<file path="src/rtl/fetch_ctrl_pkg.sv">
// Shared constants for the fetch controller: default sizing, PC step and FSM state codes.
package fetch_ctrl_pkg;

  localparam int unsigned XLEN_DEF     = 32;
  localparam logic [31:0] RESET_PC_DEF = 32'h8000_0000;
  localparam int unsigned PC_STEP      = 4;
  localparam int unsigned CNT_W        = 32;

  localparam int unsigned ST_W = 2;
  localparam logic [ST_W-1:0] ST_REQ  = 2'd0;
  localparam logic [ST_W-1:0] ST_WAIT = 2'd1;
  localparam logic [ST_W-1:0] ST_HOLD = 2'd2;

endpackage

</file>
<file path="src/rtl/fetch_ctrl_if.sv">
// Fetch controller bundle: imem request/response, execute redirect and IFU handoff.
interface fetch_ctrl_if #(
  parameter int unsigned XLEN = fetch_ctrl_pkg::XLEN_DEF
);

  logic            imem_req_valid;
  logic            imem_req_ready;
  logic [XLEN-1:0] imem_req_addr;
  logic            imem_rsp_valid;
  logic [XLEN-1:0] imem_rsp_data;
  logic            imem_rsp_err;
  logic            redirect_valid;
  logic [XLEN-1:0] redirect_pc;
  logic [XLEN-1:0] pc;
  logic [XLEN-1:0] mem_data;
  logic            out_valid;
  logic            out_ready;
  logic            fetch_fault;
  logic [31:0]     fetch_cnt;

  modport master (
    output imem_req_valid, imem_req_addr, pc, mem_data, out_valid, fetch_fault, fetch_cnt,
    input  imem_req_ready, imem_rsp_valid, imem_rsp_data, imem_rsp_err,
           redirect_valid, redirect_pc, out_ready
  );

  modport slave (
    input  imem_req_valid, imem_req_addr, pc, mem_data, out_valid, fetch_fault, fetch_cnt,
    output imem_req_ready, imem_rsp_valid, imem_rsp_data, imem_rsp_err,
           redirect_valid, redirect_pc, out_ready
  );

endinterface

</file>
<file path="src/rtl/fetch_ctrl.sv">
// Fetch controller: owns the PC, issues one imem read at a time and hands the word to the IFU.
// Redirects from execute discard any in-flight or held fetch.
module fetch_ctrl
  import fetch_ctrl_pkg::*;
#(
  parameter int unsigned     XLEN     = XLEN_DEF,
  parameter logic [XLEN-1:0] RESET_PC = XLEN'(RESET_PC_DEF)
) (
  input  logic          clk,
  input  logic          rst,
  fetch_ctrl_if.master  bus
);

  localparam logic [XLEN-1:0] STEP       = XLEN'(PC_STEP);
  localparam logic [XLEN-1:0] ALIGN_MASK = ~XLEN'(3);

  logic [ST_W-1:0]  state_q, state_d;
  logic [XLEN-1:0]  pc_q, pc_d;
  logic [XLEN-1:0]  data_q, data_d;
  logic             fault_q, fault_d;
  logic             drop_q, drop_d;
  logic [CNT_W-1:0] cnt_q, cnt_d;

  // State and handoff registers
  always_ff @(posedge clk or posedge rst) begin
    if (rst) begin
      state_q <= ST_REQ;
      pc_q    <= RESET_PC;
      data_q  <= '0;
      fault_q <= 1'b0;
      drop_q  <= 1'b0;
      cnt_q   <= '0;
    end else begin
      state_q <= state_d;
      pc_q    <= pc_d;
      data_q  <= data_d;
      fault_q <= fault_d;
      drop_q  <= drop_d;
      cnt_q   <= cnt_d;
    end
  end

  // Next-state: normal progression first, redirect overrides it last
  always_comb begin
    state_d = state_q;
    pc_d    = pc_q;
    data_d  = data_q;
    fault_d = fault_q;
    drop_d  = drop_q;
    cnt_d   = cnt_q;

    case (state_q)
      ST_REQ: begin
        if (bus.imem_req_ready) state_d = ST_WAIT;
      end
      ST_WAIT: begin
        if (bus.imem_rsp_valid) begin
          if (drop_q) begin
            drop_d  = 1'b0;
            state_d = ST_REQ;
          end else begin
            data_d  = bus.imem_rsp_data;
            fault_d = bus.imem_rsp_err;
            state_d = ST_HOLD;
          end
        end
      end
      ST_HOLD: begin
        if (bus.out_ready) begin
          pc_d    = pc_q + STEP;
          cnt_d   = cnt_q + CNT_W'(1);
          state_d = ST_REQ;
        end
      end
      default: state_d = ST_REQ;
    endcase

    if (bus.redirect_valid) begin
      pc_d  = bus.redirect_pc & ALIGN_MASK;
      cnt_d = cnt_q;
      case (state_q)
        ST_REQ: begin
          // an accepted request is already in flight and must be dropped on return
          if (bus.imem_req_ready) begin
            state_d = ST_WAIT;
            drop_d  = 1'b1;
          end
        end
        ST_WAIT: begin
          if (bus.imem_rsp_valid) begin
            state_d = ST_REQ;
            drop_d  = 1'b0;
          end else begin
            drop_d  = 1'b1;
          end
        end
        default: state_d = ST_REQ;
      endcase
    end
  end

  // Request valid is forced low while reset is asserted
  assign bus.imem_req_valid = (state_q == ST_REQ) && !rst;
  assign bus.imem_req_addr  = pc_q;
  assign bus.out_valid      = (state_q == ST_HOLD);
  assign bus.pc             = pc_q;
  assign bus.mem_data       = data_q;
  assign bus.fetch_fault    = (state_q == ST_HOLD) && fault_q;
  assign bus.fetch_cnt      = cnt_q;

endmodule

</file>
<file path="src/flat_wrapper.sv">
// flat-port wrapper written by rule: the top's interface ports become plain ports
module fetch_ctrl_flat import fetch_ctrl_pkg::*;
#(
  parameter int unsigned     XLEN     = XLEN_DEF,
  parameter logic [XLEN-1:0] RESET_PC = XLEN'(RESET_PC_DEF)
)
  (clk, rst, bus_imem_req_valid, bus_imem_req_addr, bus_pc, bus_mem_data, bus_out_valid, bus_fetch_fault, bus_fetch_cnt, bus_imem_req_ready, bus_imem_rsp_valid, bus_imem_rsp_data, bus_imem_rsp_err, bus_redirect_valid, bus_redirect_pc, bus_out_ready);
  fetch_ctrl_if #(.XLEN(XLEN)) bus_i ();
  input  logic clk;
  input  logic rst;
  output wire logic [$bits(bus_i.imem_req_valid)-1:0] bus_imem_req_valid;
  output wire logic [$bits(bus_i.imem_req_addr)-1:0] bus_imem_req_addr;
  output wire logic [$bits(bus_i.pc)-1:0] bus_pc;
  output wire logic [$bits(bus_i.mem_data)-1:0] bus_mem_data;
  output wire logic [$bits(bus_i.out_valid)-1:0] bus_out_valid;
  output wire logic [$bits(bus_i.fetch_fault)-1:0] bus_fetch_fault;
  output wire logic [$bits(bus_i.fetch_cnt)-1:0] bus_fetch_cnt;
  input wire logic [$bits(bus_i.imem_req_ready)-1:0] bus_imem_req_ready;
  input wire logic [$bits(bus_i.imem_rsp_valid)-1:0] bus_imem_rsp_valid;
  input wire logic [$bits(bus_i.imem_rsp_data)-1:0] bus_imem_rsp_data;
  input wire logic [$bits(bus_i.imem_rsp_err)-1:0] bus_imem_rsp_err;
  input wire logic [$bits(bus_i.redirect_valid)-1:0] bus_redirect_valid;
  input wire logic [$bits(bus_i.redirect_pc)-1:0] bus_redirect_pc;
  input wire logic [$bits(bus_i.out_ready)-1:0] bus_out_ready;
  assign bus_imem_req_valid = bus_i.imem_req_valid;
  assign bus_imem_req_addr = bus_i.imem_req_addr;
  assign bus_pc = bus_i.pc;
  assign bus_mem_data = bus_i.mem_data;
  assign bus_out_valid = bus_i.out_valid;
  assign bus_fetch_fault = bus_i.fetch_fault;
  assign bus_fetch_cnt = bus_i.fetch_cnt;
  assign bus_i.imem_req_ready = bus_imem_req_ready;
  assign bus_i.imem_rsp_valid = bus_imem_rsp_valid;
  assign bus_i.imem_rsp_data = bus_imem_rsp_data;
  assign bus_i.imem_rsp_err = bus_imem_rsp_err;
  assign bus_i.redirect_valid = bus_redirect_valid;
  assign bus_i.redirect_pc = bus_redirect_pc;
  assign bus_i.out_ready = bus_out_ready;
  fetch_ctrl #(.XLEN(XLEN), .RESET_PC(RESET_PC)) u_core (.clk(clk), .rst(rst), .bus(bus_i));
endmodule
</file>
<file path="config.mk">
export PLATFORM = ihp-sg13g2
export DESIGN_NAME = fetch_ctrl_flat
export DESIGN_NICKNAME = d
export VERILOG_FILES = /design/src/rtl/fetch_ctrl_pkg.sv /design/src/rtl/fetch_ctrl_if.sv /design/src/rtl/fetch_ctrl.sv /design/src/flat_wrapper.sv
export SDC_FILE = /design/constraint.sdc
export NUM_CORES = 1
export LEC_CHECK = 0
export BUFFER_PORTS_ARGS = -buffer_cell sg13g2_buf_2
export CORE_MARGIN = 35
export CORE_UTILIZATION = 45
export DETAILED_ROUTE_END_ITERATION = 6
export HOLD_SLACK_MARGIN = 0.03
export MAX_ROUTING_LAYER = Metal4
export PLACE_DENSITY = 0.75
export SETUP_SLACK_MARGIN = 0.15
export SKIP_LAST_GASP = 1
export SYNTH_ARGS = -nofsm -noshare
export SYNTH_HDL_FRONTEND = slang
export SYNTH_SLANG_ARGS = --single-unit
</file>
<file path="constraint.sdc">
create_clock -name clk -period 5.5 [get_ports clk]
set_input_delay 0.275 -clock clk [delete_from_list [all_inputs] [get_ports clk]]
set_output_delay 0.275 -clock clk [all_outputs]
set_load 0.1 [all_outputs]
</file>
# Word level (Yosys, flattened, before mapping)
# Index checks and enable logic that the tools add are counted.
# Widths: inputs -> output; s select.
[op_classes]
add_sub_neg = 2
n_reduce_logical = 9
n_mux = 18
eq_ne = 2
n_bitwise = 2
[ops]
columns = ["operator", "count"]
rows = [
  ["$mux 32", 3],
  ["$add 32x1->32 const B", 1],
  ["$add 32x3->32 const B", 1],
  ["$mux 2", 7],
  ["$pmux 2 s3", 1],
  ["$reduce_and 3->1", 2],
  ["$mux 1", 5],
  ["$pmux 2 s2", 1],
  ["$reduce_bool 2->1", 2],
  ["$eq 2x1->1 const B", 1],
  ["$eq 2x2->1 const B", 1],
  ["$logic_and 1x1->1", 2],
  ["$logic_not 2->1", 1],
  ["$not 1->1", 2],
  ["$pmux 1 s2", 1],
  ["$reduce_and 2->1", 1],
  ["$logic_not 1->1", 1],
]
[word_totals]
register_bits = 100
wordCells = 39
out_inout_bits = 131
input_bits = 71

# Longest topological paths before layout
# Gate-level depths: netlist of the first run.
[logic_depth]
word_depth = 6
depth_mapped = 7
depth_no_buf = 5

# Worst setup path after synthesis of the first run
# No wires, ideal clock.
[synth_timing]
kind = "register -> output"
from = "reg u_core.state_q[1]"
to = "out bus_fetch_fault"
stages_incl_launch_ff = 3
path_slack_ps = 3817
t_required_ps = 5225
arrival_ps = 1408
path_buffers = 0
path_cell_list = "dfrbpq_1 > nor2b_1 > and2_1"
[synth_between]
elab_chain_cells = 2
[synth_rtl]
columns = ["item", "line_no", "rtl"]
rows = [
  ["start: declaration", "fetch_ctrl.sv:17", "logic [ST_W-1:0] state_q, state_d;"],
  ["start signal: assignment", "fetch_ctrl.sv:34", "state_q <= state_d;"],
  ["$eq 2x2->1", "-", ""],
  ["named net bus_out_valid", "flat_wrapper.sv:15", "output wire logic [$bits(bus_i.out_valid)-1:0] bus_out_valid;"],
  ["$logic_and 1x1->1", "fetch_ctrl.sv:108", "assign bus.fetch_fault = (state_q == ST_HOLD) && fault_q;"],
  ["end: declaration", "flat_wrapper.sv:16", "output wire logic [$bits(bus_i.fetch_fault)-1:0] bus_fetch_fault;"],
]
# The timed path passes the listed nets, and every way through them passes these cells.

# Worst setup path after layout of the first run
[layout_timing]
from = "reg u_core.state_q[0]"
to = "reg u_core.cnt_q[27] (netlist: u_core.bus.fetch_cnt[27])"
[layout_between]
elab_chain_cells = 2
[layout_rtl]
columns = ["item", "line_no", "rtl"]
rows = [
  ["$eq 2x2->1", "fetch_ctrl.sv:52", "case (state_q)"],
  ["$reduce_and 3->1 (no line)", "-", ""],
  ["end signal: assignment", "fetch_ctrl.sv:39", "cnt_q <= cnt_d;"],
  ["end: declaration", "fetch_ctrl.sv:22", "logic [CNT_W-1:0] cnt_q, cnt_d;"],
]
# No other way between the ends.
# A chain may end at the register's enable or synchronous reset.

==> results of run 1 <==
## sequential cells by signal, indices dropped and copies added (netlist names)
register,count
u_core.bus.mem_data,32
u_core.drop_q,1
u_core.fault_q,1
u_core.state_q,2
u_core.bus.fetch_cnt,32
u_core.bus.imem_req_addr,30
## final cells by class
type / count / area (um2)
sequential: 98 / 4800
clock buffer: 17 / 392
timing repair buffer: 231 / 2030
fill: 938 / 7470
clock inverter: 14 / 76.2
multi-input combinational: 261 / 3030
tie: 4 / 29.0
inverter: 4 / 21.8
## layer usage
layer | wire length [um] | global-route usage [%]
Metal2 | 10900 | 14.9
Metal3 | 10500 | 11.8
Metal4 | 84 | 0
Metal5 | 0 | -
## worst register-to-register path, stage by stage, from the launching register on
cell	delay, ns
dfrbpq_1	0.23
nand3b_1	0.33
or3_1	0.27
nor3_2	0.21
buf_1	0.19
buf_1	0.16
nand4_1	0.15
xnor2_1	0.12
## where the power goes
part           switching, uW  internal (uW)
clock                    174            227
sequential              60.5           1160
combinational            680            182
## through the flow
| step | hold slack (ns) | worst slack, ns | cell area (um2) | instances | total power [uW] |
|---|---|---|---|---|---|
| floorplan | 0.272 | 3.33 | 8260 | 416 | 1900 |
| global placement | 0.271 | 3.59 | 9910 | 598 | 2090 |
| detailed placement | 0.271 | 3.57 | 9910 | 598 | 2100 |
| CTS | 0.0863 | 3.69 | 10400 | 629 | 2500 |
| global route | 0.0741 | 3.52 | 10400 | 629 | 2550 |
| finish | 0.105 | 3.70 | 10400 | 629 | 2480 |
## logic make-up after synthesis
group                  count (synthesis)  synth area share [%]
AO/OA/AOI/OAI                         33                  3.63
other                                  1                0.0881
XOR/XNOR                              62                  10.9
AND/OR/NAND/NOR                      133                  14.9
multiplexers                          33                  7.27
flip-flops                            98                  58.3
buffers and inverters                 53                  4.91
## path summary, 6_finish.rpt
check | from | end | slack, ns | cells past startpoint
max in group asynchronous | rst | u_core.bus.fetch_cnt[18] | 3.93 | 8
hold / removal | bus_redirect_pc[15] | u_core.bus.imem_req_addr[15] | 0.10 | 3
setup / recovery | u_core.state_q[0] | u_core.bus.fetch_cnt[27] | 3.70 | 7
setup reg to reg | u_core.state_q[0] | u_core.bus.fetch_cnt[27] | 3.70 | 7
hold reg to reg | u_core.bus.fetch_cnt[31] | u_core.bus.fetch_cnt[31] | 0.28 | 1
min in group asynchronous | rst | u_core.bus.mem_data[4] | 0.25 | 2
## Yosys cell counts, types with 5 or more instances
| cell | instances |
|---|---|
| xnor2_1 | 32 |
| nand3_1 | 23 |
| and2_1 | 10 |
| buf_1 | 45 |
| o21ai_1 | 31 |
| mux2_1 | 33 |
| xor2_1 | 30 |
| nand2_1 | 43 |
| and3_1 | 5 |
| nand4_1 | 24 |
| nor2_1 | 9 |
| dfrbpq_1 | 98 |
## layout by cell type, fill, tap and decap left out, drive strengths merged
cell type	n
nand2	43
xor2	30
or3	1
nand3b	3
mux2	33
nor3	4
nand2b	4
inv	18
a21oi	2
nor4	3
o21ai	31
xnor2	32
and3	5
dfrbpq	98
and4	2
tielo	4
and2	10
nand4	24
nor2	9
nand3	23
buf	248
nor2b	2
==> impl_metrics.json, run 1 <==
{
  "start_util_pct": 46.2,
  "drtPass1Iterations": 4,
  "grt_first_pass_wirelength_um": 30400,
  "area_growth_pct": 25.9,
  "grt_pass1_vias": 3842,
  "cts.repair.resized": 0,
  "finalClockSkew_ns": 0.00243,
  "drt_wl_total_um": 21400,
  "setup_tns_ns": 0,
  "drive_gt1_share_pct": 34.2,
  "status": "finished with violations",
  "power_leakage_uw": 0.535,
  "cp_slowest_cell": "nand3b_1",
  "fin_crit_sh_pct": 32.7,
  "antenna_found_initial": 0,
  "cp_common_cell": "buf_1",
  "root_buffer": "buf_4",
  "clkLatencyLatePin_ns": 0.33,
  "cts_max_path_buffers": 2,
  "rsz0062_at_grt": "false",
  "synth_seq_cells": 98,
  "vdd_drop_max_mv": 2.19,
  "powerDensity_mw_per_mm2": 239,
  "track_usage_pct": 9.13,
  "drv_fanout": 1,
  "layout_min_cycle_time_ns": 1.80,
  "utilization_pct": 58.2,
  "antennaDiodeCount": 0,
  "core_mm2": 0.0178,
  "die_area_mm2": 0.0422,
  "cts_tree": "built",
  "synth_top_area_share_pct": 58.3,
  "io_pins": 202,
  "syn_area_per_cell_um2": 20.0,
  "cts_made_buffers": 17,
  "synth-seq-area-share_pct": 58.3,
  "synth_ff_type": "dfrbpq_1",
  "worstPathRequired_ns": 5.71,
  "path_class": "flip-flop to flip-flop",
  "synth_warnings": 1,
  "nets": 688,
  "taps": 0,
  "max_clock_freq_mhz": 557,
  "hpwl_um": 18200,
  "maxCapViolCount": 0,
  "max_slew.worst_pin.slew_ns": 0.484,
  "grt_max_degree": 17,
  "holdCritPathClass": "input port to flip-flop",
  "cp_data_arrival_time_ns": 2.00,
  "crit_family": "simple AND/OR/NAND/NOR gates",
  "violations": "fanout limit",
  "synthTopCellsByArea": "dfrbpq_1 (58%), mux2_1 (7.3%), xnor2_1 (5.6%), xor2_1 (5.3%), buf_1 (4.0%)",
  "crit_chain": "nand3b_1 -> or3_1 -> nor3_2 -> buf_1 -> buf_1 -> nand4_1 -> xnor2_1",
  "route.detailed.drc": 0,
  "critPathBufInv": 2,
  "worst_setup_path_end_kind": "flip-flop",
  "io_buffers": 195,
  "crit_fanout": 7,
  "cts_setup_buffers": 0,
  "final-hold-violation-count": 0,
  "clk_pin_slew_worst_paths_ns": 0.04,
  "synth_cell_types": 27,
  "synth_cells": 413,
  "die_x_um": 205,
  "vias": 3527,
  "max_stage_delay_ns": 0.33,
  "syn_area_mm2": 0.00824,
  "overflow": 0,
  "yosys.area.top_type": "dfrbpq_1",
  "setup_viol": 0,
  "gp_congestion": 0.764,
  "die_h_um": 205,
  "relSlewSlack_pct": 80.7,
  "row_count": 35,
  "wl_per_cell_um": 34.0,
  "drtAntennaViolNets": 0,
  "htree_levels": 4,
  "cts_hold_buf": 0,
  "final_max_slew_viol_count": 0,
  "worstSetupStartpointType": "flip-flop",
  "viasPerCell": 5.61,
  "clock_sinks": 98,
  "first_iter_violations": 125
}
No activity file was read; power rests on OpenSTA's default activity.
==> run 2: changes to the inputs <==
--- a/config.mk
+++ b/config.mk
@@ -11,7 +11,7 @@
 export DETAILED_ROUTE_END_ITERATION = 6
 export HOLD_SLACK_MARGIN = 0.03
 export MAX_ROUTING_LAYER = Metal4
-export PLACE_DENSITY = 0.75
+export PLACE_DENSITY = 0.78
 export SETUP_SLACK_MARGIN = 0.15
 export SKIP_LAST_GASP = 1
 export SYNTH_ARGS = -nofsm -noshare
==> constraint.sdc (replaced) <==
create_clock -name clk -period 1.6 [get_ports clk]
set_input_delay 0.08 -clock clk [delete_from_list [all_inputs] [get_ports clk]]
set_output_delay 0.08 -clock clk [all_outputs]
set_load 0.1 [all_outputs]
==> impl_metrics.json, run 2 (synthesized netlist as in run 1, its figures left out) <==
{
  "crit_fanout": 6,
  "row_count": 35,
  "cts_max_path_buffers": 2,
  "relSlewSlack_pct": 86.6,
  "drv_fanout": 1,
  "cp_data_arrival_time_ns": 1.57,
  "rsz0062_at_grt": "true",
  "drive_gt1_share_pct": 36.2,
  "maxCapViolCount": 0,
  "max_stage_delay_ns": 0.22,
  "root_buffer": "buf_4",
  "gp_congestion": 0.786,
  "cp_slowest_cell": "nor4_1",
  "track_usage_pct": 10.0,
  "setup_viol": 0,
  "final_cell_area_mm2": 0.0118,
  "route.detailed.drc": 0,
  "status": "finished with violations",
  "worst_setup_path_end_kind": "flip-flop",
  "max_clock_freq_mhz": 734,
  "violations": "fanout limit",
  "post-place-ws_ns": 0.0925,
  "worstPathRequired_ns": 1.81,
  "drtAntennaViolNets": 0,
  "clk_pin_slew_worst_paths_ns": 0.04,
  "p_total_uw": 8710,
  "layout_min_cycle_time_ns": 1.36,
  "setup_tns_ns": 0,
  "final_max_slew_viol_count": 0,
  "antenna_found_initial": 0,
  "start_util_pct": 46.2,
  "core_mm2": 0.0178,
  "utilization_pct": 66.1,
  "vdd_drop_max_mv": 5.11,
  "cts_made_buffers": 17,
  "max_slew.worst_pin.slew_ns": 0.337,
  "setup_slack_ns": 0.237,
  "crit_start": "u_core.state_q[1]",
  "path_class": "flip-flop to flip-flop",
  "final-hold-violation-count": 0,
  "htree_levels": 4,
  "layout_common_cells": "buf_2 (199), dlygate4sd3_1 (69), dfrbpq_1 (65)",
  "antennaDiodeCount": 0,
  "holdCritPathClass": "input port to async pin",
  "drtPass1Iterations": 4,
  "die_h_um": 205,
  "clkLatencyLatePin_ns": 0.33,
  "io_pins": 202,
  "powerDensity_mw_per_mm2": 738,
  "r2r_start": "u_core.state_q[1]",
  "drt_wl_total_um": 23500,
  "power_leakage_uw": 0.481,
  "worstSetupStartpointType": "flip-flop",
  "final_common_cell": "buf_2",
  "grt_pass1_vias": 4128,
  "num-fill-cells": 815,
  "cts_tree": "built",
  "vias": 3962,
  "grt_first_pass_wirelength_um": 33700,
  "viasPerCell": 5.52,
  "crit_chain": "nand3b_1 -> buf_4 -> nor4_1 -> buf_1 -> nand4_1 -> xor2_1 -> o21ai_1",
  "grt_max_degree": 17,
  "die_x_um": 205,
  "finalClockSkew_ns": 0.00322,
  "hpwl_um": 18300,
  "first_iter_violations": 205,
  "clock_sinks": 98,
  "nets": 776,
  "wl_per_cell_um": 32.7,
  "area_growth_pct": 43.2,
  "io_buffers": 195,
  "fin_crit_sh_pct": 85.2,
  "taps": 0,
  "die_area_mm2": 0.0422,
  "overflow": 0,
  "dpl-instance-area_mm2": 0.0101
}
## run 2: cell types whose count changed in the layout (fill, tap and decap cells not counted), sizes merged
cell and change:
buf +20, dlygate4sd3 +69
## run 2: final timing paths
| kind | endpoint | cells past startpoint | slack [ns] |
|---|---|---|---|
| setup / recovery | u_core.bus.imem_req_addr[28] | 7 | 0.24 |
| hold / removal | u_core.bus.mem_data[31] | 3 | 0.15 |
| setup reg to reg | u_core.bus.imem_req_addr[28] | 7 | 0.24 |
| hold reg to reg | u_core.bus.fetch_cnt[31] | 1 | 0.29 |
| max in group asynchronous | u_core.bus.mem_data[22] | 4 | 1.12 |
| min in group clk | u_core.bus.imem_req_addr[15] | 4 | 0.28 |
## run 2: routing by layer
| layer | vias up | global-route usage [%] | wire length [um] |
|---|---|---|---|
| Metal1 | 2062 | - | - |
| Metal5 | - | - | 0 |
| Metal3 | 88 | 11.3 | 10300 |
| Metal2 | 1812 | 18.3 | 12700 |
| Metal4 | 0 | 0.155 | 456 |
## run 2: per-stage QoR
step | hold WS [ns] | cells
CTS | 0.162 | 713
global route | 0.171 | 718
global placement | 0.247 | 611
floorplan | 0.176 | 416
finish | 0.153 | 718
detailed placement | 0.247 | 611
## run 2: cell type report
type / count / area (um2) / share of cell area [%]
multi-input combinational: 261 / 3040 / 25.8
clock buffer: 18 / 399 / 3.38
clock inverter: 14 / 76.2 / 0.646
tie: 4 / 29.0 / 0.246
timing repair buffer: 319 / 3370 / 28.5
sequential: 98 / 4860 / 41.2
inverter: 4 / 23.6 / 0.200
## run 2: report_power, final
group,internal (uW),switching [uW]
clock network,788,618
registers,4000,220
logic,730,2360
total,5510,3200
## run 2: timing repair
item / 4_1_cts / 5_1_grt
resized for setup: 1 / 7
endpoints found under the hold margin: 67 / 0
hold buffers: 69 / 0
pin swaps: 2 / 4
setup buffers: 1 / 5
endpoints found under the setup margin: 16 / 33
## run 2: critical path, delay by kind of cell (launching register included)
| kind | cells | cell delay [ns] |
|---|---|---|
| flops | 1 | 0.21 |
| xor+xnor | 1 | 0.13 |
| simple gates | 3 | 0.51 |
| compound gates | 1 | 0.08 |
| buf+inv | 2 | 0.29 |
==> run 3: changes to the inputs <==
--- a/config.mk
+++ b/config.mk
@@ -6,12 +6,15 @@
 export NUM_CORES = 1
 export LEC_CHECK = 0
 export BUFFER_PORTS_ARGS = -buffer_cell sg13g2_buf_2
+export CAP_MARGIN = 40
 export CORE_MARGIN = 35
 export CORE_UTILIZATION = 45
+export CTS_BUF_LIST = sg13g2_buf_4
 export DETAILED_ROUTE_END_ITERATION = 6
 export HOLD_SLACK_MARGIN = 0.03
 export MAX_ROUTING_LAYER = Metal4
 export PLACE_DENSITY = 0.78
+export REMOVE_ABC_BUFFERS = 1
 export SETUP_SLACK_MARGIN = 0.15
 export SKIP_LAST_GASP = 1
 export SYNTH_ARGS = -nofsm -noshare
==> impl_metrics.json, run 3 (synthesized netlist as in run 1, its figures left out) <==
{
  "power_leakage_uw": 0.489,
  "r2r_slack_ns": 0.20,
  "max_clock_freq_mhz": 716,
  "powerDensity_mw_per_mm2": 715,
  "overflow": 0,
  "grt_max_degree": 17,
  "die_h_um": 205,
  "first_iter_violations": 321,
  "viasPerCell": 5.52,
  "row_count": 35,
  "clock_sinks": 98,
  "timing.rr.end": "u_core.bus.imem_req_addr[21]",
  "cts_made_buffers": 17,
  "path_class": "flip-flop to flip-flop",
  "drtAntennaViolNets": 0,
  "die_area_mm2": 0.0422,
  "instances_no_fill": 713,
  "cp-endpoint": "u_core.bus.imem_req_addr[21]",
  "worstSetupStartpointType": "flip-flop",
  "p_total_uw": 8250,
  "clk_pin_slew_worst_paths_ns": 0.05,
  "start_util_pct": 46.2,
  "layout_min_cycle_time_ns": 1.40,
  "nets": 772,
  "worst_setup_path_end_kind": "flip-flop",
  "crit_fanout": 8,
  "worstPathRequired_ns": 1.76,
  "route.detailed.drc": 0,
  "vias": 3935,
  "final_max_slew_viol_count": 0,
  "ff2ff_path_depth": 5,
  "hpwl_um": 18300,
  "antennaDiodeCount": 0,
  "drv_fanout": 1,
  "max_slew.worst_pin.slew_ns": 0.418,
  "dpl.cell_count": 604,
  "drtPass1Iterations": 4,
  "taps": 0,
  "rsz0062_at_grt": "true",
  "setup_tns_ns": 0,
  "antenna_found_initial": 0,
  "cts_tree": "built",
  "wl_per_cell_um": 32.7,
  "grt_pass1_vias": 3963,
  "track_usage_pct": 9.83,
  "setup_viol": 0,
  "root_buffer": "buf_4",
  "drive_gt1_share_pct": 32.8,
  "drt_wl_total_um": 23300,
  "io_pins": 202,
  "maxCapViolCount": 0,
  "core_mm2": 0.0178,
  "final-hold-violation-count": 0,
  "finalClockSkew_ns": 0.00724,
  "r2r_start": "u_core.bus.imem_req_addr[10]",
  "io_buffers": 195,
  "vdd_drop_max_mv": 8.95,
  "htree_levels": 4,
  "die_x_um": 205,
  "grt_first_pass_wirelength_um": 32600,
  "status": "finished with violations",
  "final_common_cell": "buf_2",
  "whs_ns": 0.151,
  "crit_start": "u_core.bus.imem_req_addr[10]",
  "gp_congestion": 0.728,
  "relSlewSlack_pct": 83.3,
  "layout_common_cells": "buf_2 (205), dfrbpq_1 (93), dlygate4sd3_1 (68)",
  "violations": "fanout limit",
  "holdCritPathClass": "input port to async pin",
  "cp_data_arrival_time_ns": 1.56,
  "cts_max_path_buffers": 2,
  "fin_crit_sh_pct": 87.3,
  "clkLatencyLatePin_ns": 0.29,
  "area_growth_pct": 40.0
}
-- run 3: cell count changes in the layout (fill, tap and decap cells not counted), moves of 6 or more --
cell      previous run  this run
dfrbpq_2            33         5
buf_8               19         2
buf_2              199       205
buf_1               47        39
buf_4                3        18
dfrbpq_1            65        93
-- run 3: metrics by stage --
stage | cell area [um2] | setup WS (ns) | utilization [%]
2_1_floorplan | 7880 | -0.435 | -
6_report | 11500 | 0.203 | 64.7
5_1_grt | 11500 | 0.0900 | 64.7
3_5_place_dp | 9990 | 0.0969 | 56.0
3_3_place_gp | 9990 | 0.165 | 56.0
4_1_cts | 11400 | 0.131 | 64.1
-- run 3: timing repair --
item / CTS / global route
endpoints found under the setup margin: 8 / 29
hold buffers: 67 / 1
pin swaps: 2 / 5
endpoints found under the hold margin: 65 / 1
resized for setup: 2 / 9
setup buffers: 2 / 8
-- run 3: worst min path at each step --
stage                                   endpoint                 from  slack [ns]  cells after the start
floorplan                      u_core.state_q[1]   bus_redirect_valid        0.14                      1
global placement    u_core.bus.imem_req_addr[30]  bus_redirect_pc[30]        0.24                      3
detailed placement  u_core.bus.imem_req_addr[30]  bus_redirect_pc[30]        0.25                      3
CTS                                u_core.drop_q   bus_imem_rsp_valid        0.04                      3
global route             u_core.bus.mem_data[29]                  rst        0.13                      2
finish                   u_core.bus.mem_data[28]                  rst        0.15                      2
-- run 3: cell type report --
type / instances / area, um2
clock inverter: 14 / 76.2
clock buffer: 17 / 247
sequential: 98 / 4810
inverter: 4 / 21.8
timing repair buffer: 315 / 3310
multi-input combinational: 261 / 3040
fill: 838 / 6310
tie: 4 / 29.0
-- run 3: routing by layer --
| layer | global-route usage (%) | routed length (um) |
|---|---|---|
| Metal3 | 9.82 | 8920 |
| Metal5 | - | 0 |
| Metal4 | 0 | 318 |
| Metal2 | 19.7 | 14100 |
-- run 3: power breakdown --
group	switching, uW	internal [uW]
Combinational	2360	732
Clock	539	415
Sequential	229	3970
-- run 3: worst max-delay path, cell delays in order, from the launching register on --
cell	delay, ns
dfrbpq_1	0.26
nand4_1	0.22
nor2_1	0.32
nand4_1	0.24
xor2_1	0.15
o21ai_1	0.09
